==> src/rtl/control_modos.sv <==
// Mode controller and timekeeper for a 24-hour HH:MM clock with one alarm.
// Switches and buttons are synchronized; the 7-segment digits and the alarm LED are registered.
module control_modos #(
  parameter int TICKS_PER_SEC = 2
) (
  input  logic       clk,
  input  logic       reset,
  input  logic       switch1,
  input  logic       switch2,
  input  logic       switch3,
  input  logic       incrementar,
  input  logic       decrementar,
  input  logic       cambiar,
  input  logic       establecer,
  output logic [6:0] displayH2,
  output logic [6:0] displayH1,
  output logic [6:0] displayM2,
  output logic [6:0] displayM1,
  output logic       led
);

  localparam int PW = (TICKS_PER_SEC > 1) ? $clog2(TICKS_PER_SEC) : 1;
  localparam logic [PW-1:0] PRESC_LAST = PW'(TICKS_PER_SEC - 1);
  localparam logic [6:0] SEG_ZERO = 7'b1000000;

  typedef enum logic [1:0] {
    MODE_NORMAL    = 2'd0,
    MODE_SET_TIME  = 2'd1,
    MODE_SET_ALARM = 2'd2
  } mode_t;

  typedef enum logic {
    FIELD_HOURS   = 1'b0,
    FIELD_MINUTES = 1'b1
  } field_t;

  function automatic logic [4:0] hour_step(input logic [4:0] h, input logic up);
    if (up) return (h == 5'd23) ? 5'd0 : h + 5'd1;
    return (h == 5'd0) ? 5'd23 : h - 5'd1;
  endfunction

  function automatic logic [5:0] min_step(input logic [5:0] m, input logic up);
    if (up) return (m == 6'd59) ? 6'd0 : m + 6'd1;
    return (m == 6'd0) ? 6'd59 : m - 6'd1;
  endfunction

  // Active-low segments, bit order {g,f,e,d,c,b,a}.
  function automatic logic [6:0] seg7(input logic [3:0] d);
    case (d)
      4'd0:    return 7'b1000000;
      4'd1:    return 7'b1111001;
      4'd2:    return 7'b0100100;
      4'd3:    return 7'b0110000;
      4'd4:    return 7'b0011001;
      4'd5:    return 7'b0010010;
      4'd6:    return 7'b0000010;
      4'd7:    return 7'b1111000;
      4'd8:    return 7'b0000000;
      4'd9:    return 7'b0010000;
      default: return 7'b1111111;
    endcase
  endfunction

  logic [6:0] raw_in, sync1, sync2;
  logic [3:0] btn_prev, press;
  logic       inc_p, dec_p, cam_p, est_p;
  logic       sw1, sw2, sw3;

  mode_t      mode, mode_d;
  field_t     field, field_d;
  logic [4:0] hours, alarm_h, edit_h, edit_h_d;
  logic [5:0] minutes, seconds, alarm_m, edit_m, edit_m_d;
  logic [PW-1:0] presc;
  logic       edit_active, time_commit, alarm_commit;
  logic [4:0] src_h;
  logic [5:0] src_m;

  assign raw_in = {switch3, switch2, switch1, establecer, cambiar, decrementar, incrementar};

  always_ff @(posedge clk or negedge reset) begin
    if (!reset) begin
      sync1    <= '0;
      sync2    <= '0;
      btn_prev <= '0;
    end else begin
      sync1    <= raw_in;
      sync2    <= sync1;
      btn_prev <= sync2[3:0];
    end
  end

  // A press is the synchronized high-to-low transition; holding gives one pulse.
  assign press = btn_prev & ~sync2[3:0];
  assign inc_p = press[0];
  assign dec_p = press[1];
  assign cam_p = press[2];
  assign est_p = press[3];
  assign sw1   = sync2[4];
  assign sw2   = sync2[5];
  assign sw3   = sync2[6];

  always_comb begin
    mode_d = MODE_NORMAL;
    if (sw1)      mode_d = MODE_SET_TIME;
    else if (sw2) mode_d = MODE_SET_ALARM;
  end

  always_ff @(posedge clk or negedge reset) begin
    if (!reset) mode <= MODE_NORMAL;
    else        mode <= mode_d;
  end

  // Buttons act only while settled in an edit mode, never on the entry/exit cycle.
  assign edit_active  = (mode_d == mode) && (mode != MODE_NORMAL);
  assign time_commit  = edit_active && (mode == MODE_SET_TIME) && est_p;
  assign alarm_commit = edit_active && (mode == MODE_SET_ALARM) && est_p;

  always_comb begin
    edit_h_d = edit_h;
    edit_m_d = edit_m;
    field_d  = field;
    if (mode_d == MODE_SET_TIME && mode != MODE_SET_TIME) begin
      edit_h_d = hours;
      edit_m_d = minutes;
      field_d  = FIELD_HOURS;
    end else if (mode_d == MODE_SET_ALARM && mode != MODE_SET_ALARM) begin
      edit_h_d = alarm_h;
      edit_m_d = alarm_m;
      field_d  = FIELD_HOURS;
    end else if (edit_active) begin
      if (cam_p) field_d = (field == FIELD_HOURS) ? FIELD_MINUTES : FIELD_HOURS;
      if (inc_p != dec_p) begin
        if (field == FIELD_HOURS) edit_h_d = hour_step(edit_h, inc_p);
        else                      edit_m_d = min_step(edit_m, inc_p);
      end
    end
  end

  always_ff @(posedge clk or negedge reset) begin
    if (!reset) begin
      edit_h <= '0;
      edit_m <= '0;
      field  <= FIELD_HOURS;
    end else begin
      edit_h <= edit_h_d;
      edit_m <= edit_m_d;
      field  <= field_d;
    end
  end

  always_ff @(posedge clk or negedge reset) begin
    if (!reset) begin
      presc   <= '0;
      seconds <= '0;
      minutes <= '0;
      hours   <= '0;
    end else if (time_commit) begin
      presc   <= '0;
      seconds <= '0;
      minutes <= edit_m;
      hours   <= edit_h;
    end else if (presc == PRESC_LAST) begin
      presc <= '0;
      if (seconds == 6'd59) begin
        seconds <= '0;
        if (minutes == 6'd59) begin
          minutes <= '0;
          hours   <= hour_step(hours, 1'b1);
        end else begin
          minutes <= minutes + 6'd1;
        end
      end else begin
        seconds <= seconds + 6'd1;
      end
    end else begin
      presc <= presc + PW'(1);
    end
  end

  always_ff @(posedge clk or negedge reset) begin
    if (!reset) begin
      alarm_h <= '0;
      alarm_m <= '0;
    end else if (alarm_commit) begin
      alarm_h <= edit_h;
      alarm_m <= edit_m;
    end
  end

  assign src_h = (mode == MODE_NORMAL) ? hours   : edit_h;
  assign src_m = (mode == MODE_NORMAL) ? minutes : edit_m;

  always_ff @(posedge clk or negedge reset) begin
    if (!reset) begin
      displayH2 <= SEG_ZERO;
      displayH1 <= SEG_ZERO;
      displayM2 <= SEG_ZERO;
      displayM1 <= SEG_ZERO;
      led       <= 1'b0;
    end else begin
      displayH2 <= seg7(4'(src_h / 5'd10));
      displayH1 <= seg7(4'(src_h % 5'd10));
      displayM2 <= seg7(4'(src_m / 6'd10));
      displayM1 <= seg7(4'(src_m % 6'd10));
      led       <= sw3 && (hours == alarm_h) && (minutes == alarm_m);
    end
  end

endmodule

==> config.mk <==
export PLATFORM = asap7
export DESIGN_NAME = control_modos
export DESIGN_NICKNAME = d
export VERILOG_FILES = /design/src/rtl/control_modos.sv
export SDC_FILE = /design/constraint.sdc
export NUM_CORES = 1
export LEC_CHECK = 0
export BUFFER_PORTS_ARGS = -buffer_cell BUFx3_ASAP7_75t_R
export CORE_ASPECT_RATIO = 0.9
export CORE_MARGIN = 1.2
export CORE_UTILIZATION = 62
export CORNER = TC
export CTS_CLUSTER_SIZE = 25
export DETAILED_ROUTE_END_ITERATION = 8
export PLACE_DENSITY = 0.83
export RECOVER_POWER = 100
export SKIP_LAST_GASP = 1
export SLEW_MARGIN = 20
export SYNTH_ARGS = -nofsm -noshare
export SYNTH_HDL_FRONTEND = slang
export SYNTH_SLANG_ARGS = --single-unit
export TNS_END_PERCENT = 5
==> constraint.sdc <==
# times in ps, capacitances in fF
create_clock -name clk -period 360 [get_ports clk]
set_input_delay 108 -clock clk [delete_from_list [all_inputs] [get_ports clk]]
set_output_delay 108 -clock clk [all_outputs]
set_load 2 [all_outputs]
==> asap7_excerpts/config.mk <==
# From asap7/config.mk (excerpt)
# The design's config.mk overrides what is set with ?=.
export DONT_USE_CELLS          = *x1p*_ASAP7* *xp*_ASAP7*
export DONT_USE_CELLS          += SDF* ICG*
export MIN_ROUTING_LAYER       ?= M2
export MIN_CLK_ROUTING_LAYER   ?= M4
export MAX_ROUTING_LAYER       ?= M7
==> asap7_excerpts/tech.lef <==
# From asap7/lef/asap7_tech_1x_201209.lef (excerpt)
LAYER M1
  TYPE ROUTING ;
  DIRECTION VERTICAL ;
  PITCH 0.036 ;
  WIDTH 0.018 ;
END M1
LAYER M2
  TYPE ROUTING ;
  DIRECTION HORIZONTAL ;
  WIDTH 0.018 ;
  PITCH 0.045 0.036 ;
END M2
LAYER M3
  TYPE ROUTING ;
  DIRECTION VERTICAL ;
  PITCH 0.036 ;
  WIDTH 0.018 ;
END M3
LAYER M4
  TYPE ROUTING ;
  DIRECTION HORIZONTAL ;
  PITCH 0.048 ;
  WIDTH 0.024 ;
END M4
LAYER M5
  TYPE ROUTING ;
  DIRECTION VERTICAL ;
  PITCH 0.048 ;
  WIDTH 0.024 ;
END M5
LAYER M6
  TYPE ROUTING ;
  DIRECTION HORIZONTAL ;
  PITCH 0.064 ;
  WIDTH 0.032 ;
END M6
LAYER M7
  TYPE ROUTING ;
  DIRECTION VERTICAL ;
  PITCH 0.064 ;
  WIDTH 0.032 ;
  TYPE ROUTING ;
  DIRECTION VERTICAL ;
END M7
# From asap7/lef/asap7sc7p5t_28_R_1x_220121a.lef (excerpt)
SITE asap7sc7p5t
  CLASS CORE ;
  SIZE 0.054 BY 0.270 ;
END asap7sc7p5t
==> asap7_excerpts/setRC.tcl <==
# From asap7/setRC.tcl (excerpt)
# kohm/um and fF/um, for estimates until the routed wires are extracted.
set_layer_rc -layer M2 -resistance 4.62311E-02 -capacitance 1.84542E-01
set_layer_rc -layer M3 -resistance 3.63251E-02 -capacitance 1.53955E-01
set_layer_rc -layer M4 -resistance 2.03083E-02 -capacitance 1.89434E-01
set_layer_rc -layer M5 -resistance 1.93005E-02 -capacitance 1.71593E-01
set_layer_rc -layer M6 -resistance 1.18619E-02 -capacitance 1.76146E-01
set_layer_rc -layer M7 -resistance 1.25311E-02 -capacitance 1.47030E-01
set_wire_rc -signal -resistance 3.23151E-02 -capacitance 1.73323E-01
set_wire_rc -clock -resistance 5.13971E-02 -capacitance 1.44549E-01
==> asap7_excerpts/cells.lib <==
/* Parts of the Liberty data used for synthesis and timing (excerpt, values as in the source). It
   holds, for a selection of cell families, the type with the most total area after synthesis of run
   1. It also covers part of the worst setup path after layout of run 1. Some of that path's arcs
   have their delay table, with only the index points near the path's slews and loads. Where several
   tables fit an arc's edges, the slowest sets its delay; tables that set no delay on this path are
   left out. Units and nominal conditions, the same in each file, are given once. Everything else is
   left out. */
/* asap7/lib/NLDM/asap7sc7p5t_AO_RVT_TT_nldm_211120.lib.gz */
library (asap7sc7p5t_AO_RVT_TT_nldm_211120) {
  delay_model : table_lookup;
  capacitive_load_unit (1,ff);
  leakage_power_unit : "1pW";
  time_unit : "1ps";
  voltage_unit : "1V";
  nom_temperature : 25;
  nom_voltage : 0.7;
  operating_conditions (PVT_0P7V_25C) {
    process : 1;
    temperature : 25;
    voltage : 0.7;
  }
  lu_table_template (delay_template_7x7_x1) {
    variable_1 : input_net_transition;
    variable_2 : total_output_net_capacitance;
  }
  cell (AO21x1_ASAP7_75t_R) {
    area : 0.08748;
    leakage_power () {
      value : 121.333;
    }
    pin (Y) {
      direction : output;
      function : "(A1 * A2) + (B)";
      max_capacitance : 46.08;
      timing () {
        related_pin : "B";
        timing_sense : positive_unate;
        timing_type : combinational;
        when : "(!A1 * A2)";
        cell_rise (delay_template_7x7_x1) {
          index_1 ("10, 20, 40");
          index_2 ("0.72, 1.44");
          values ( \
            "15.5146, 18.6053", \
            "18.483, 21.5831", \
            "22.6296, 25.7789" \
          );
        }
      }
    }
    pin (A1) {
      direction : input;
      capacitance : 0.556025;
    }
    pin (A2) {
      direction : input;
      capacitance : 0.57002;
    }
    pin (B) {
      direction : input;
      capacitance : 0.570737;
    }
  }
  cell (AO32x1_ASAP7_75t_R) {
    area : 0.11664;
    pin (Y) {
      direction : output;
      function : "(A1 * A2 * A3) + (B1 * B2)";
      max_capacitance : 46.08;
      timing () {
        related_pin : "B1";
        timing_sense : positive_unate;
        timing_type : combinational;
        when : "(A1 * A2 * !A3 * B2)";
        cell_rise (delay_template_7x7_x1) {
          index_1 ("80, 160, 320");
          index_2 ("0.72, 1.44");
          values ( \
            "40.7469, 44.8893", \
            "51.1374, 55.6037", \
            "64.6468, 69.7932" \
          );
        }
      }
    }
    pin (A1) {
      direction : input;
      capacitance : 0.502399;
    }
    pin (A2) {
      direction : input;
      capacitance : 0.416872;
    }
    pin (A3) {
      direction : input;
      capacitance : 0.465327;
    }
    pin (B1) {
      direction : input;
      capacitance : 0.443051;
    }
    pin (B2) {
      direction : input;
      capacitance : 0.401133;
    }
  }
}
/* asap7/lib/NLDM/asap7sc7p5t_INVBUF_RVT_TT_nldm_220122.lib.gz */
library (asap7sc7p5t_INVBUF_RVT_TT_nldm_211120) {
  lu_table_template (delay_template_7x7_x1) {
    variable_1 : input_net_transition;
    variable_2 : total_output_net_capacitance;
  }
  cell (BUFx2_ASAP7_75t_R) {
    area : 0.0729;
    pin (Y) {
      direction : output;
      function : "A";
      max_capacitance : 92.16;
      timing () {
        related_pin : "A";
        timing_sense : positive_unate;
        timing_type : combinational;
        cell_rise (delay_template_7x7_x1) {
          index_1 ("20, 40");
          index_2 ("5.76, 11.52");
          values ( \
            "31.5351, 43.0399", \
            "37.1229, 48.6769" \
          );
        }
      }
    }
    pin (A) {
      direction : input;
      capacitance : 0.534279;
    }
  }
  cell (INVx1_ASAP7_75t_R) {
    area : 0.04374;
    pin (Y) {
      direction : output;
      function : "!A";
      max_capacitance : 46.08;
      timing () {
        related_pin : "A";
        timing_sense : negative_unate;
        timing_type : combinational;
        cell_fall (delay_template_7x7_x1) {
          index_1 ("20, 40, 80");
          index_2 ("2.88, 5.76, 11.52");
          values ( \
            "18.4017, 27.697, 46.399", \
            "24.5832, 35.049, 53.655", \
            "33.1966, 47.1425, 68.0362" \
          );
        }
      }
    }
    pin (A) {
      direction : input;
      capacitance : 0.619928;
    }
  }
}
/* asap7/lib/NLDM/asap7sc7p5t_OA_RVT_TT_nldm_211120.lib.gz */
library (asap7sc7p5t_OA_RVT_TT_nldm_211120) {
  lu_table_template (delay_template_7x7_x1) {
    variable_1 : input_net_transition;
    variable_2 : total_output_net_capacitance;
  }
  cell (OA21x2_ASAP7_75t_R) {
    area : 0.10206;
    leakage_power () {
      value : 177.822;
    }
    pin (Y) {
      direction : output;
      function : "(A1 * B) + (A2 * B)";
      max_capacitance : 92.16;
      timing () {
        related_pin : "A1";
        timing_sense : positive_unate;
        timing_type : combinational;
        cell_fall (delay_template_7x7_x1) {
          index_1 ("40, 80");
          index_2 ("2.88, 5.76");
          values ( \
            "35.7356, 41.5246", \
            "42.8197, 48.804" \
          );
        }
      }
    }
    pin (A1) {
      direction : input;
      capacitance : 0.554684;
    }
    pin (A2) {
      direction : input;
      capacitance : 0.584891;
    }
    pin (B) {
      direction : input;
      capacitance : 0.572654;
    }
  }
  cell (OAI21x1_ASAP7_75t_R) {
    area : 0.11664;
    pin (Y) {
      direction : output;
      function : "(!A1 * !A2) + (!B)";
      max_capacitance : 46.08;
      timing () {
        related_pin : "A1";
        timing_sense : negative_unate;
        timing_type : combinational;
        cell_rise (delay_template_7x7_x1) {
          index_1 ("20, 40");
          index_2 ("5.76, 11.52, 23.04");
          values ( \
            "34.8714, 57.1136, 101.681", \
            "41.7025, 63.7443, 108.134" \
          );
        }
      }
    }
    pin (A1) {
      direction : input;
      capacitance : 1.1124;
    }
    pin (A2) {
      direction : input;
      capacitance : 0.952497;
    }
    pin (B) {
      direction : input;
      capacitance : 1.25069;
    }
  }
}
/* asap7/lib/NLDM/asap7sc7p5t_SEQ_RVT_TT_nldm_220123.lib */
library (asap7sc7p5t_SEQ_RVT_TT_nldm_220123) {
  lu_table_template (delay_template_7x7) {
    variable_1 : input_net_transition;
    variable_2 : total_output_net_capacitance;
  }
  cell (DFFASRHQNx1_ASAP7_75t_R) {
    area : 0.37908;
    leakage_power () {
      value : 288.555;
    }
    pin (QN) {
      direction : output;
      function : "IQN";
      max_capacitance : 46.08;
      timing () {
        related_pin : "CLK";
        timing_sense : non_unate;
        timing_type : rising_edge;
        cell_rise (delay_template_7x7) {
          index_1 ("10, 20, 40");
          index_2 ("1.44, 2.88");
          values ( \
            "58.1956, 66.7304", \
            "61.5683, 70.0939", \
            "67.1315, 75.668" \
          );
        }
      }
    }
    pin (CLK) {
      direction : input;
      capacitance : 0.462899;
    }
    pin (D) {
      direction : input;
      capacitance : 0.561679;
    }
    pin (RESETN) {
      direction : input;
      capacitance : 0.73979;
    }
    pin (SETN) {
      direction : input;
      capacitance : 1.07945;
    }
    ff (IQN,IQNN) {
      clear : "!SETN";
      clocked_on : "CLK";
      next_state : "!D";
      preset : "!RESETN";
    }
  }
}
/* asap7/lib/NLDM/asap7sc7p5t_SIMPLE_RVT_TT_nldm_211120.lib.gz */
library (asap7sc7p5t_SIMPLE_RVT_TT_nldm_211120) {
  cell (AND3x1_ASAP7_75t_R) {
    area : 0.08748;
    leakage_power () {
      value : 100.76;
    }
    pin (Y) {
      direction : output;
      function : "(A * B * C)";
      max_capacitance : 46.08;
    }
    pin (A) {
      direction : input;
      capacitance : 0.589755;
    }
    pin (B) {
      direction : input;
      capacitance : 0.553015;
    }
    pin (C) {
      direction : input;
      capacitance : 0.55229;
    }
  }
  cell (XNOR2x2_ASAP7_75t_R) {
    area : 0.16038;
    leakage_power () {
      value : 236.537;
    }
    pin (Y) {
      direction : output;
      function : "(A * B) + (!A * !B)";
      max_capacitance : 92.16;
    }
    pin (A) {
      direction : input;
      capacitance : 0.972655;
    }
    pin (B) {
      direction : input;
      capacitance : 0.940348;
    }
  }
}
# Yosys cells after proc, flatten, opt, wreduce, memory -nomap -nowiden
# Memory sizes are Yosys's and may differ from the RTL's. A register that Yosys moved wholly into a read port is not among the register bits.
# Cells that the tools add are included.
[word_totals] register_bits=62 rom_bits=448 in_bits=9 word_cells=129 n_memories=4
[mem_list] name="(no name shown)" words=16 word_bits=7 read_ports=1 rd_ports_with_merged_regs=1 wr=0 line_no="49" rtl="case (d)"
[mem_list] name="(no name shown)" words=16 word_bits=7 read_ports=1 rd_ports_with_merged_regs=1 wr=0 line_no="49"
[mem_list] name="(no name shown)" words=16 word_bits=7 read_ports=1 rd_ports_with_merged_regs=1 wr=0 line_no="49"
[mem_list] name="(no name shown)" words=16 word_bits=7 read_ports=1 rd_ports_with_merged_regs=1 wr=0 line_no="49"
[op_classes] addsub=8 div=4 eq_ne=16 mux=52 bitwise_logic=2 n_reduce_logical=29
[op_table] operator="6-bit 2-to-1 mux" n=17
[op_table] operator="5-bit 2-to-1 mux" n=15
[op_table] operator="6-bit by 1-bit adder with 6-bit output, second input constant" n=3
[op_table] operator="6-bit equality test, second input constant" n=3
[op_table] operator="1-bit 2-to-1 mux" n=18
[op_table] operator="3-bit nonzero test" n=4
[op_table] operator="5-bit by 1-bit adder with 5-bit output, second input constant" n=2
[op_table] operator="5-bit equality test, second input constant" n=2
[op_table] operator="1-bit logical AND" n=9
[op_table] operator="3-bit AND reduction" n=3
[op_table] operator="2-bit nonzero test" n=4
[op_table] operator="6-bit by 4-bit divider with 6-bit output, second input constant" n=1
[op_table] operator="6-bit equality test" n=1
[op_table] operator="6-bit logical NOT" n=1
[op_table] operator="6-bit by 4-bit modulo with 6-bit output, second input constant" n=1
[op_table] operator="6-bit by 1-bit subtractor with 6-bit output, second input constant" n=1
[op_table] operator="5-bit by 4-bit divider with 5-bit output, second input constant" n=1
[op_table] operator="5-bit equality test" n=1
[op_table] operator="5-bit logical NOT" n=1
[op_table] operator="5-bit by 4-bit modulo with 5-bit output, second input constant" n=1
[op_table] operator="5-bit by 1-bit subtractor with 5-bit output, second input constant" n=1
[op_table] operator="4-bit bitwise AND" n=1
[op_table] operator="2-bit by 1-bit equality test with 1-bit output, second input constant" n=2
[op_table] operator="2-bit equality test, second input constant" n=2
[op_table] operator="other kinds (11)" n=16

# Longest topological paths before layout
# Gate-level depths: netlist of run 1.
[logic_depth] word_depth=14 ltp_mapped=8

# Least setup slack after synthesis of run 1
# No wires, ideal clock.
[synth_timing] path_kind="register to register" startpoint="register mode[0]" endpoint="register displayM1[5]" arrival_time_ps=294.1 setup_slack_ps=43.1 stages_incl_launch_ff=9 n_path_buf=2 cell_sequence="DFFASRHQNx1 NAND2x1 BUFx3 AOI21x1 BUFx2 AO21x1 OA211x2 OR3x1 AOI21x1"
[synth_between] elab_chain_len=3
[synth_lines] element="start, declared" line_no="69" rtl="mode_t mode, mode_d;"
[synth_lines] element="start signal, assigned" line_no="110" rtl="else mode <= mode_d;"
[synth_lines] element="2-bit logical NOT" line_no="191" rtl="assign src_m = (mode == MODE_NORMAL) ? minutes : edit_m;"
[synth_lines] element="6-bit 2-to-1 mux" line_no="191"
[synth_lines] element="6-bit by 4-bit modulo with 6-bit output" line_no="204" rtl="displayM1 <= seg7(4'(src_m % 6'd10));"
[synth_lines] element="end, declared" line_no="18" rtl="output logic [6:0] displayM1,"
# No other way between the ends.
# A chain may end at the register's enable or synchronous reset.

# Worst setup path after layout of run 1
[layout_timing] startpoint="register mode[0]" endpoint="register edit_h[0]"
[layout_between] elab_chain_len=4
[layout_lines] element="2-bit by 1-bit inequality test with 1-bit output, or another cell as far along" line_no="122" rtl="if (mode_d == MODE_SET_TIME && mode != MODE_SET_TIME) begin"
[layout_lines] element="1-bit logical AND, on equally long branches" line_no="122, 114, 126"
[layout_lines] element="3-bit by 1-bit inequality test with 1-bit output (no source line), or another cell as far along"
[layout_lines] element="3-bit AND reduction (no source line) / 5-bit 2-to-1 mux (equally long branches)"
[layout_lines] element="end signal, assigned" line_no="145" rtl="edit_h <= edit_h_d;"
[layout_lines] element="end, declared" line_no="71" rtl="logic [4:0] hours, alarm_h, edit_h, edit_h_d;"
# Parallel ways exist; a longest one is shown, timed or not.

# The excerpt's cells in the synthesized netlist of run 1
[synth_cells_by_type] lib_cell="DFFASRHQNx1" n=87 area_um2=32.980
[synth_cells_by_type] lib_cell="AO21x1" n=58 area_um2=5.074
[synth_cells_by_type] lib_cell="XNOR2x2" n=25 area_um2=4.010
[synth_cells_by_type] lib_cell="OA21x2" n=36 area_um2=3.674
[synth_cells_by_type] lib_cell="AND3x1" n=40 area_um2=3.499
[synth_cells_by_type] lib_cell="INVx1" n=79 area_um2=3.455
[synth_cells_by_type] lib_cell="BUFx2" n=40 area_um2=2.916
[synth_cells_by_type] lib_cell="OAI21x1" n=15 area_um2=1.750
[synth_cells_by_type] lib_cell="AO32x1" n=14 area_um2=1.633
[synth_cells_by_type] lib_cell="other types (25)" n=243 area_um2=25.136
[synth_cells_by_type] lib_cell="total" n=637 area_um2=84.127

# Slew, load and delay along the final worst setup path of run 1
# Extracted parasitics: loads include the wires, and delays are computed at the effective capacitance, not at the whole load.
[layout_path_start] path_kind="register to register" launch_clk_at_ps=66.5
[layout_path_arcs] lib_cell="DFFASRHQNx1" pins="CLK->QN" edge_in_out="rise->rise" input_wire_delay_ps=0.0 input_slew_ps=27.1 output_load_fF=2.47 cell_delay_ps=69.5 t_out_ps=136.0
[layout_path_arcs] lib_cell="BUFx2" pins="A->Y" edge_in_out="rise->rise" input_wire_delay_ps=0.2 input_slew_ps=36.0 output_load_fF=6.01 cell_delay_ps=35.9 t_out_ps=172.1
[layout_path_arcs] lib_cell="INVx1" pins="A->Y" edge_in_out="rise->fall" input_wire_delay_ps=1.1 input_slew_ps=32.1 output_load_fF=5.24 cell_delay_ps=30.2 t_out_ps=203.4
[layout_path_arcs] lib_cell="OA21x2" pins="A1->Y" edge_in_out="fall->fall" input_wire_delay_ps=0.2 input_slew_ps=42.2 output_load_fF=4.17 cell_delay_ps=38.6 t_out_ps=242.2
[layout_path_arcs] lib_cell="OA21x2" pins="A2->Y" edge_in_out="fall->fall" input_wire_delay_ps=0.2 input_slew_ps=21.6 output_load_fF=7.04 cell_delay_ps=39.6 t_out_ps=282.0
[layout_path_arcs] lib_cell="OAI21x1" pins="A1->Y" edge_in_out="fall->rise" input_wire_delay_ps=1.3 input_slew_ps=31.9 output_load_fF=8.99 cell_delay_ps=50.6 t_out_ps=334.0
[layout_path_arcs] lib_cell="AO32x1" pins="B1->Y" edge_in_out="rise->rise" input_wire_delay_ps=1.8 input_slew_ps=88.0 output_load_fF=0.78 cell_delay_ps=42.1 t_out_ps=377.8
[layout_path_arcs] lib_cell="AO21x1" pins="B->Y" edge_in_out="rise->rise" input_wire_delay_ps=0.1 input_slew_ps=16.5 output_load_fF=0.73 cell_delay_ps=17.5 t_out_ps=395.4
[layout_capture] arrival_time_ps=395.4 required_time_ps=409.7 setup_slack_ps=14.3

==> results of run 1 <==
## registers in the layout (all words and copies together), names as in the netlist
register   flops
displayH1      7
edit_m         6
seconds        6
displayM1      7
btn_prev       4
edit_h         5
field          1
alarm_h        5
displayM2      6
led            1
sync2          7
alarm_m        6
presc          1
mode           2
sync1          7
hours          5
minutes        6
displayH2      5
## synth_stat cells (11+ instances only)
library cell and n:
DFFASRHQNx1 87, INVx1 79, AO21x1 58, AND3x1 40, BUFx2 40, NAND2x1 37, OA21x2 36, AND2x2 31
OR3x1 30, XNOR2x2 25, AOI21x1 23, OA211x2 22, NOR2x1 15, OAI21x1 15, AO32x1 14, OR2x2 11
## area by class of cell
type | count | area, um^2 | area share
clock buffers | 12 | 1.371 | 0.01465
well taps | 80 | 2.333 | 0.02493
clock inverters | 4 | 0.3353 | 0.003584
multi-input cells | 420 | 43.75 | 0.4677
repair buffers | 71 | 5.482 | 0.05859
tie cells | 88 | 3.849 | 0.04114
inverters | 79 | 3.455 | 0.03693
flip-flops and latches | 87 | 32.98 | 0.3525
## metrics by stage
step	total power, mW	instances	util	hold WS [ps]	instance area [um^2]
final	1.359	841	0.7098	37.77	93.56
after global routing	1.406	841	0.7098	32.82	93.56
after detailed placement	1.205	825	0.7029	47.15	92.64
after global placement	1.190	825	0.7029	46.64	92.64
after CTS	1.373	841	0.7158	35.67	94.35
after floorplan	1.067	723	-	46.63	87.89
## logic make-up (layout without fill, tap and decap cells)
family,after synthesis,after routing,share of synthesized area
fa+ha+maj,2,2,0.003120
other cells,2,88,0.001040
flops,87,87,0.3920
simple gates,196,196,0.2121
compound gates,193,193,0.2496
xor+xnor,29,29,0.05529
buf+inv,128,166,0.08683
## layer usage
layer,part of all wire,track usage,vias to the layer above,wire (um)
M1,-,-,2361,-
M2,0.34,0.2446,3466,569
M3,0.51,0.2218,552,865
M4,0.14,0.03378,30,236
M5,0.014,0.01940,2,24
M6,0,0,0,0
M7,0,0,-,0
## how the worst max path moves through the flow
stage,from,to,slack [ps],cells past startpoint
3_5_place_dp,mode[1],seconds[4],29,7
4_1_cts,mode[0],displayM1[6],26,8
5_1_grt,mode[1],seconds[4],9,7
6_report,mode[0],edit_h[0],14,7
3_3_place_gp,mode[1],seconds[4],36,7
2_1_floorplan,mode[0],displayM1[5],43,8
## report_power, final
part | internal, mW | switching (mW)
Sequential | 0.361 | 0.0876
Combinational | 0.375 | 0.362
Clock | 0.0739 | 0.0991
==> flow_summary.json, run 1 <==
{
  "worstPathRequired_ps": 410,
  "avgViaCountPerCell": 7.623,
  "num_rows": 40,
  "port_buffers": 36,
  "n_antenna_cell": 0,
  "drt_iter0_markers": 145,
  "crit_top_cell": "OA21x2",
  "fmax_ghz": 2.893,
  "dp_slack_ps": 29.49,
  "ys_types": 34,
  "cp_max_fo": 10,
  "grt_first_pass_wirelength_um": 2747,
  "cpPeakStageDelay_ps": 70,
  "r2r_end": "edit_h[0]",
  "postCtsSetupRepairBufs": 0,
  "ys_ff_latch": 87,
  "num_vias": 6411,
  "clockRootBuffer": "BUFx4",
  "setup_tns_ps": 0,
  "setup_viol": 0,
  "cts.repair.resized": 0,
  "cts_max_level": 3,
  "ys_warn_count": 1,
  "clockBufferDepth": 2,
  "startpoint_type": "register",
  "cpMaxStageDelayCell": "DFFASRHQNx1",
  "firstDrtPassIters": 4,
  "endpoint_kind": "register",
  "start_util": 0.6383,
  "cp_top_family": "compound AO/OA/AOI/OAI gates",
  "hold_buffers": 0,
  "relSlewSlack": 0.3939,
  "clock-sinks": 87,
  "cp.buffers_inverters": 2,
  "crit_arrival_ps": 395,
  "synth_ff_type": "DFFASRHQNx1",
  "synthCells": 637,
  "grt_pass1_vias": 5713,
  "path_cells": "BUFx2, INVx1, OA21x2, OA21x2, OAI21x1, AO32x1, AO21x1",
  "syn_area_um2": 84.13,
  "avgSynthCellArea_um2": 0.1321,
  "drcViolationCount": 0,
  "ioPinCount": 38,
  "synthArstFlopShare": 1.000,
  "syn2layout_area_growth_pct": 11.21,
  "vdd_drop_max_mv": 4.547,
  "cap_violations": 0,
  "worst_slew_pin_slew_ps": 193.9,
  "cts_tree": "built",
  "min_to": "sync1[0]",
  "chipHeight_um": 13.45,
  "p_per_area_nw_per_um2": 14530,
  "whs_path_depth": 1,
  "crit_type": "reg -> reg",
  "clock_latency_ps": 67,
  "dp_hpwl_um": 1271,
  "grtUsageTotal": 0.1065,
  "wirelength_um": 1697,
  "place.gp.congestion": 0.5820,
  "final_cell_mix": "DFFASRHQNx1 (87), TIEHIx1 (87), INVx1 (79)",
  "r2r-start": "mode[0]",
  "wire_per_inst_um": 2.018,
  "die-area_um2": 197.4,
  "ys_seq_area_frac": 0.3920,
  "grt_max_degree": 42,
  "synth_top_area_cell": "DFFASRHQNx1",
  "post-route-period-util": 0.9603,
  "layout.nets": 765,
  "p_leak_nw": 61.15,
  "setup_ws_ps": 14.28,
  "slew_violations": 0,
  "grt.overflow.total": 0,
  "fill_cells": 701,
  "synth_area_leaders": "DFFASRHQNx1 (39%), AO21x1 (6.0%), XNOR2x2 (4.8%), OA21x2 (4.4%), AND3x1 (4.2%)",
  "postRouteAntennaNets": 0,
  "fp.dieW_um": 14.68,
  "min-delay-start": "incrementar",
  "cts_buffers": 9,
  "hp-class": "in -> reg",
  "rrSetupSlack_ps": 14,
  "core_um2": 131.8,
  "r2r_cells": 7,
  "drive_above_1_share": 0.2917,
  "final-hold-violation-count": 0,
  "synth_top_area_frac": 0.3920,
  "skew_ps": 5.215,
  "clk_pin_slew_ps": 27,
  "status": "complete, no violations",
  "min_period_ps": 345.7,
  "rsz0062_at_grt": "false"
}
No activity file was read; power rests on OpenSTA's default activity.
==> run 2, diff against run 1 <==
BUFFER_PORTS_ARGS = not set   (was -buffer_cell BUFx3_ASAP7_75t_R)
CORE_ASPECT_RATIO = not set   (was 0.9)
CORE_UTILIZATION = 64   (was 62)
DONT_BUFFER_PORTS = 1   (was not set)
PLACE_DENSITY = 0.82   (was 0.83)
SETUP_SLACK_MARGIN = 50.0   (was not set)
==> flow_summary.json, run 2 (synthesis gave the netlist of run 1 again) <==
{
  "cp_top_family": "simple AND/OR/NAND/NOR gates",
  "drt_iter0_markers": 239,
  "p_switching_mw": 0.5371,
  "final_cells": 824,
  "hp-class": "in -> async",
  "wire_per_inst_um": 2.008,
  "seq_power_share": 0.324,
  "setup_viol": 0,
  "n_antenna_cell": 0,
  "setup_ws_ps": 26.81,
  "path_cells": "BUFx2, INVx1, OR5x1, AO21x2, OR2x2, NAND2x1, OA211x2",
  "fp.dieW_um": 13.87,
  "grt.overflow.total": 0,
  "cp.buffers_inverters": 2,
  "dp_slack_ps": 28.45,
  "final_cell_mix": "DFFASRHQNx1 (87), TIEHIx1 (87), INVx1 (78)",
  "die-area_um2": 192.2,
  "power_frac_clock": 0.134,
  "clockRootBuffer": "BUFx4",
  "setup_tns_ps": 0,
  "worstPathRequired_ps": 408,
  "avgViaCountPerCell": 7.743,
  "cap_violations": 0,
  "post-route-period-util": 0.9255,
  "cts_buffers": 9,
  "status": "complete, no violations",
  "postRouteAntennaNets": 0,
  "final-hold-violation-count": 0,
  "crit_arrival_ps": 382,
  "dp_hpwl_um": 1195,
  "grtUsageTotal": 0.1023,
  "ioPinCount": 38,
  "p_per_area_nw_per_um2": 14530,
  "num_rows": 41,
  "cpPeakStageDelay_ps": 77,
  "clock-sinks": 87,
  "clock_latency_ps": 66,
  "drive_above_1_share": 0.2871,
  "p_leak_nw": 61.39,
  "clk_pin_slew_ps": 28,
  "intPower_mw": 0.8163,
  "relSlewSlack": 0.6426,
  "endpoint_kind": "register",
  "chipHeight_um": 13.87,
  "firstDrtPassIters": 4,
  "slew_violations": 0,
  "hold_buffers": 0,
  "holdWs_ps": 15.30,
  "num_vias": 6380,
  "min_period_ps": 333.2,
  "start_util": 0.6670,
  "grt_max_degree": 88,
  "worst_slew_pin_slew_ps": 114.4,
  "skew_ps": 4.795,
  "rsz0062_at_grt": "true",
  "dp_cells": 784,
  "cts_tree": "built",
  "vdd_drop_max_mv": 4.668,
  "crit_type": "reg -> reg",
  "switching_share": 0.3968,
  "comb_power_share": 0.541,
  "drcViolationCount": 0,
  "wirelength_um": 1655,
  "cts_max_level": 3,
  "clockBufferDepth": 2,
  "cp_max_fo": 10,
  "layout.nets": 746,
  "syn2layout_area_growth_pct": 10.69,
  "startpoint_type": "register",
  "port_buffers": 0,
  "grt_pass1_vias": 5387,
  "cpMaxStageDelayCell": "DFFASRHQNx1",
  "place.gp.congestion": 0.6133,
  "core_um2": 126.1,
  "grt_first_pass_wirelength_um": 2619,
  "power_mw": 1.353,
  "fmax_ghz": 3.001
}
[run 2: power groups by stage]
| stage | logic (mW) | clock network [mW] | registers [mW] |
|---|---|---|---|
| 6_report | 0.732 | 0.182 | 0.439 |
| 5_1_grt | 0.763 | 0.192 | 0.444 |
| 4_1_cts | 0.701 | 0.183 | 0.445 |
| 3_5_place_dp | 0.689 | 0 | 0.453 |
| 3_3_place_gp | 0.680 | 0 | 0.451 |
| 2_1_floorplan | 0.649 | 0 | 0.418 |
[run 2: worst reg2reg max path, delay by kind of cell (launching register included)]
family | cells | stage delay (ps)
AOI/OAI and AO/OA | 2 | 72
buffers and inverters | 2 | 58
DFF | 1 | 77
and+or+nand+nor | 3 | 107
[run 2: metrics by stage]
step / area, um^2 / util
6_report: 93.12 / 0.7383
5_1_grt: 93.12 / 0.7383
4_1_cts: 91.71 / 0.7271
3_5_place_dp: 89.01 / 0.7057
3_3_place_gp: 89.01 / 0.7057
2_1_floorplan: 87.96 / -
[run 2: what timing repair did]
item	4_1_cts	5_1_grt
gates resized for setup	7	10
setup endpoints to repair	26	32
setup buffers	6	17
cloned	0	1
pin swaps	1	2
[run 2: per-layer routing]
metal,global-route usage,wire (um),up-vias
M1,-,-,2323
M2,0.2424,552,3452
M3,0.2118,846,557
M4,0.02594,224,46
M5,0.02026,30,2
M6,0,1,0
M7,0,0,-
[run 2: cell type report]
type / count / area [um^2]
multi-input cells: 420 / 43.93
inverters: 79 / 3.470
clock inverters: 3 / 0.2916
well taps: 82 / 2.391
clock buffers: 13 / 1.545
repair buffers: 52 / 4.666
flip-flops and latches: 87 / 32.98
tie cells: 88 / 3.849
fillers: 653 / 33.01
[run 2: final timing paths]
kind,start,end,slack [ps],cells past startpoint
worst min-delay path,reset,displayH1[1],15,0
worst max register to register,mode[1],seconds[4],27,7
max in group asynchronous,reset,displayM1[6],307,0
worst max-delay path,mode[1],seconds[4],27,7
worst min register to register,sync1[2],sync2[2],43,1
min in group clk,switch1,sync1[4],23,0
==> run 3, diff against run 2 <==
ABC_AREA = 1   (was not set)
RECOVER_POWER = 25   (was 100)
==> flow_summary.json, run 3 <==
{
  "crit_arrival_ps": 421,
  "worst_slew_pin_slew_ps": 113.4,
  "setup_viol": 10,
  "synthArstFlopShare": 1.000,
  "avgViaCountPerCell": 6.631,
  "num_rows": 39,
  "port_buffers": 0,
  "clock_latency_ps": 65,
  "relSlewSlack": 0.6456,
  "firstDrtPassIters": 4,
  "path_cells": "BUFx6f, NAND2x2, BUFx6f, NOR2x2, AOI21x1, INVx2, NAND2x1, OAI21x1, OAI21x1, AOI21x1, XOR2x2, NOR2x1, NOR2x1, AND2x2",
  "p_switching_mw": 0.5168,
  "fmax_ghz": 2.681,
  "final_cell_mix": "INVx1 (107), DFFASRHQNx1 (87), TIEHIx1 (87)",
  "cp.buffers_inverters": 3,
  "n_antenna_cell": 0,
  "cp_max_fo": 5,
  "ys_ff_latch": 87,
  "ys_warn_count": 1,
  "drt_iter0_markers": 107,
  "grt.overflow.total": 0,
  "crit_type": "reg -> reg",
  "layout.nets": 706,
  "dp_cells": 757,
  "fill_cells": 580,
  "synth-compound-area-share": 0.2379,
  "ys_seq_area_frac": 0.4379,
  "cap_violations": 0,
  "core_um2": 113.7,
  "cts_buffers": 9,
  "synthAdderAreaFrac": 0,
  "synth_ff_type": "DFFASRHQNx1",
  "rsz0062_at_grt": "true",
  "ys_types": 40,
  "skew_ps": 4.854,
  "yosysMostFrequentCell": "INVx1",
  "wl_m2_um": 473,
  "num_vias": 5172,
  "wirelength_um": 1329,
  "worstPathRequired_ps": 408,
  "endpoint_kind": "register",
  "grtUsageTotal": 0.09440,
  "synth_top_area_frac": 0.4379,
  "cts_max_level": 3,
  "grt_max_degree": 88,
  "synth_top_area_cell": "DFFASRHQNx1",
  "power_frac_clock": 0.152,
  "start_util": 0.6622,
  "seq_power_share": 0.327,
  "top_usage_layer": "M3",
  "clock-sinks": 87,
  "dr_wl_m4_um": 118,
  "drive_above_1_share": 0.2407,
  "slew_violations": 0,
  "m3_usage": 0.2084,
  "grt_pass1_vias": 4944,
  "syn_area_um2": 75.31,
  "cpMaxStageDelayCell": "DFFASRHQNx1",
  "cts_tree": "built",
  "startpoint_type": "register",
  "chipHeight_um": 13.25,
  "seq_area_um2": 32.98,
  "fin_util": 0.7705,
  "final-hold-violation-count": 0,
  "p_leak_nw": 57.93,
  "final_cells": 780,
  "grt_first_pass_wirelength_um": 2237,
  "switching_share": 0.4153,
  "m4_usage": 0.02051,
  "yosys.area_share.simple": 0.1909,
  "setup_ws_ps": -12.97,
  "synth-xor-area-share": 0.04066,
  "cpPeakStageDelay_ps": 65,
  "final_common_cell": "INVx1",
  "place.gp.congestion": 0.5868,
  "violations": "setup timing",
  "dp_hpwl_um": 1008,
  "postRouteAntennaNets": 0,
  "clockRootBuffer": "BUFx4",
  "m2_usage": 0.2033,
  "multi_input_area_um2": 35.66,
  "fp.dieW_um": 13.25,
  "clk_pin_slew_ps": 28,
  "comb_power_share": 0.521,
  "syn2layout_area_growth_pct": 16.36,
  "die-area_um2": 175.5,
  "vdd_drop_max_mv": 9.545,
  "clockBufferDepth": 2,
  "post-route-period-util": 1.036,
  "synth_comb_area_leader": "compound AO/OA/AOI/OAI gates",
  "cp_top_family": "simple AND/OR/NAND/NOR gates",
  "status": "complete, but fails checks",
  "synthCells": 559,
  "synth_common_cells": "INVx1 (108), DFFASRHQNx1 (87), AO21x1 (63)",
  "drcViolationCount": 0,
  "intPower_mw": 0.7275,
  "wl_m3_um": 712,
  "avgSynthCellArea_um2": 0.1347,
  "min_period_ps": 373.0,
  "p_per_area_nw_per_um2": 14200,
  "wire_per_inst_um": 1.704,
  "hp-class": "in -> async",
  "ioPinCount": 38,
  "synth_area_leaders": "DFFASRHQNx1 (44%), AO21x1 (7.3%), NOR2x1 (7.0%), INVx1 (6.3%), OA21x2 (3.8%)"
}
run 3: cells by family after synthesis:
logic type | after synthesis
other | 2
buffers and inverters | 132
AOI/OAI and AO/OA | 166
DFF | 87
xor gates and xnor gates | 19
and+or+nand+nor | 153
run 3: final timing paths:
kind / startpoint / endpoint / slack, ps / depth (start not counted)
max: mode[1] / displayH1[5] / -13 / 14
min: reset / displayM2[2] / 14 / 0
max reg2reg: mode[1] / displayH1[5] / -13 / 14
min reg2reg: sync1[6] / sync2[6] / 45 / 1
max in group asynchronous: reset / displayH1[6] / 311 / 0
min in group clk: establecer / sync1[3] / 23 / 0
run 3: layout make-up:
cell class | instances | share of cell area
inverters | 112 | 0.05691
flip-flops and latches | 87 | 0.3764
tie cells | 88 | 0.04393
well taps | 78 | 0.02596
repair buffers | 61 | 0.06556
multi-input cells | 338 | 0.4070
clock buffers | 12 | 0.01747
clock inverters | 4 | 0.006822
run 3: power groups by stage:
stage | combinational [mW] | sequential [mW] | clock, mW
after CTS | 0.640 | 0.407 | 0.191
final | 0.649 | 0.407 | 0.189
after global routing | 0.681 | 0.412 | 0.198
after detailed placement | 0.636 | 0.415 | 0
after floorplan | 0.533 | 0.406 | 0
after global placement | 0.625 | 0.413 | 0
run 3: timing repair:
| action | in CTS | in global routing |
|---|---|---|
| hold buffers | 0 | 0 |
| setup endpoints to repair | 42 | 44 |
| gates resized for setup | 2 | 4 |
| setup buffers | 5 | 2 |
| pin swaps | 2 | 3 |
run 3: per-layer routing:
layer / vias up / part of all wire
M4: 24 / 0.089
M6: 0 / 0
M3: 293 / 0.54
M7: - / 0
M1: 1997 / -
M2: 2858 / 0.36
M5: 0 / 0.019
run 3: per-stage QoR:
stage | TNS, ps | hold slack (ps) | total power [mW] | cell area (um^2) | worst slack (ps)
after floorplan | -103.5 | 46.63 | 0.9398 | 79.13 | -21.14
after global placement | -9.086 | 46.81 | 1.038 | 84.51 | -3.398
after detailed placement | -87.11 | 46.92 | 1.051 | 84.51 | -13.95
after CTS | -62.69 | 12.06 | 1.239 | 87.31 | -11.00
after global routing | -263.4 | 8.184 | 1.291 | 87.63 | -25.39
final | -75.03 | 13.90 | 1.244 | 87.63 | -12.97
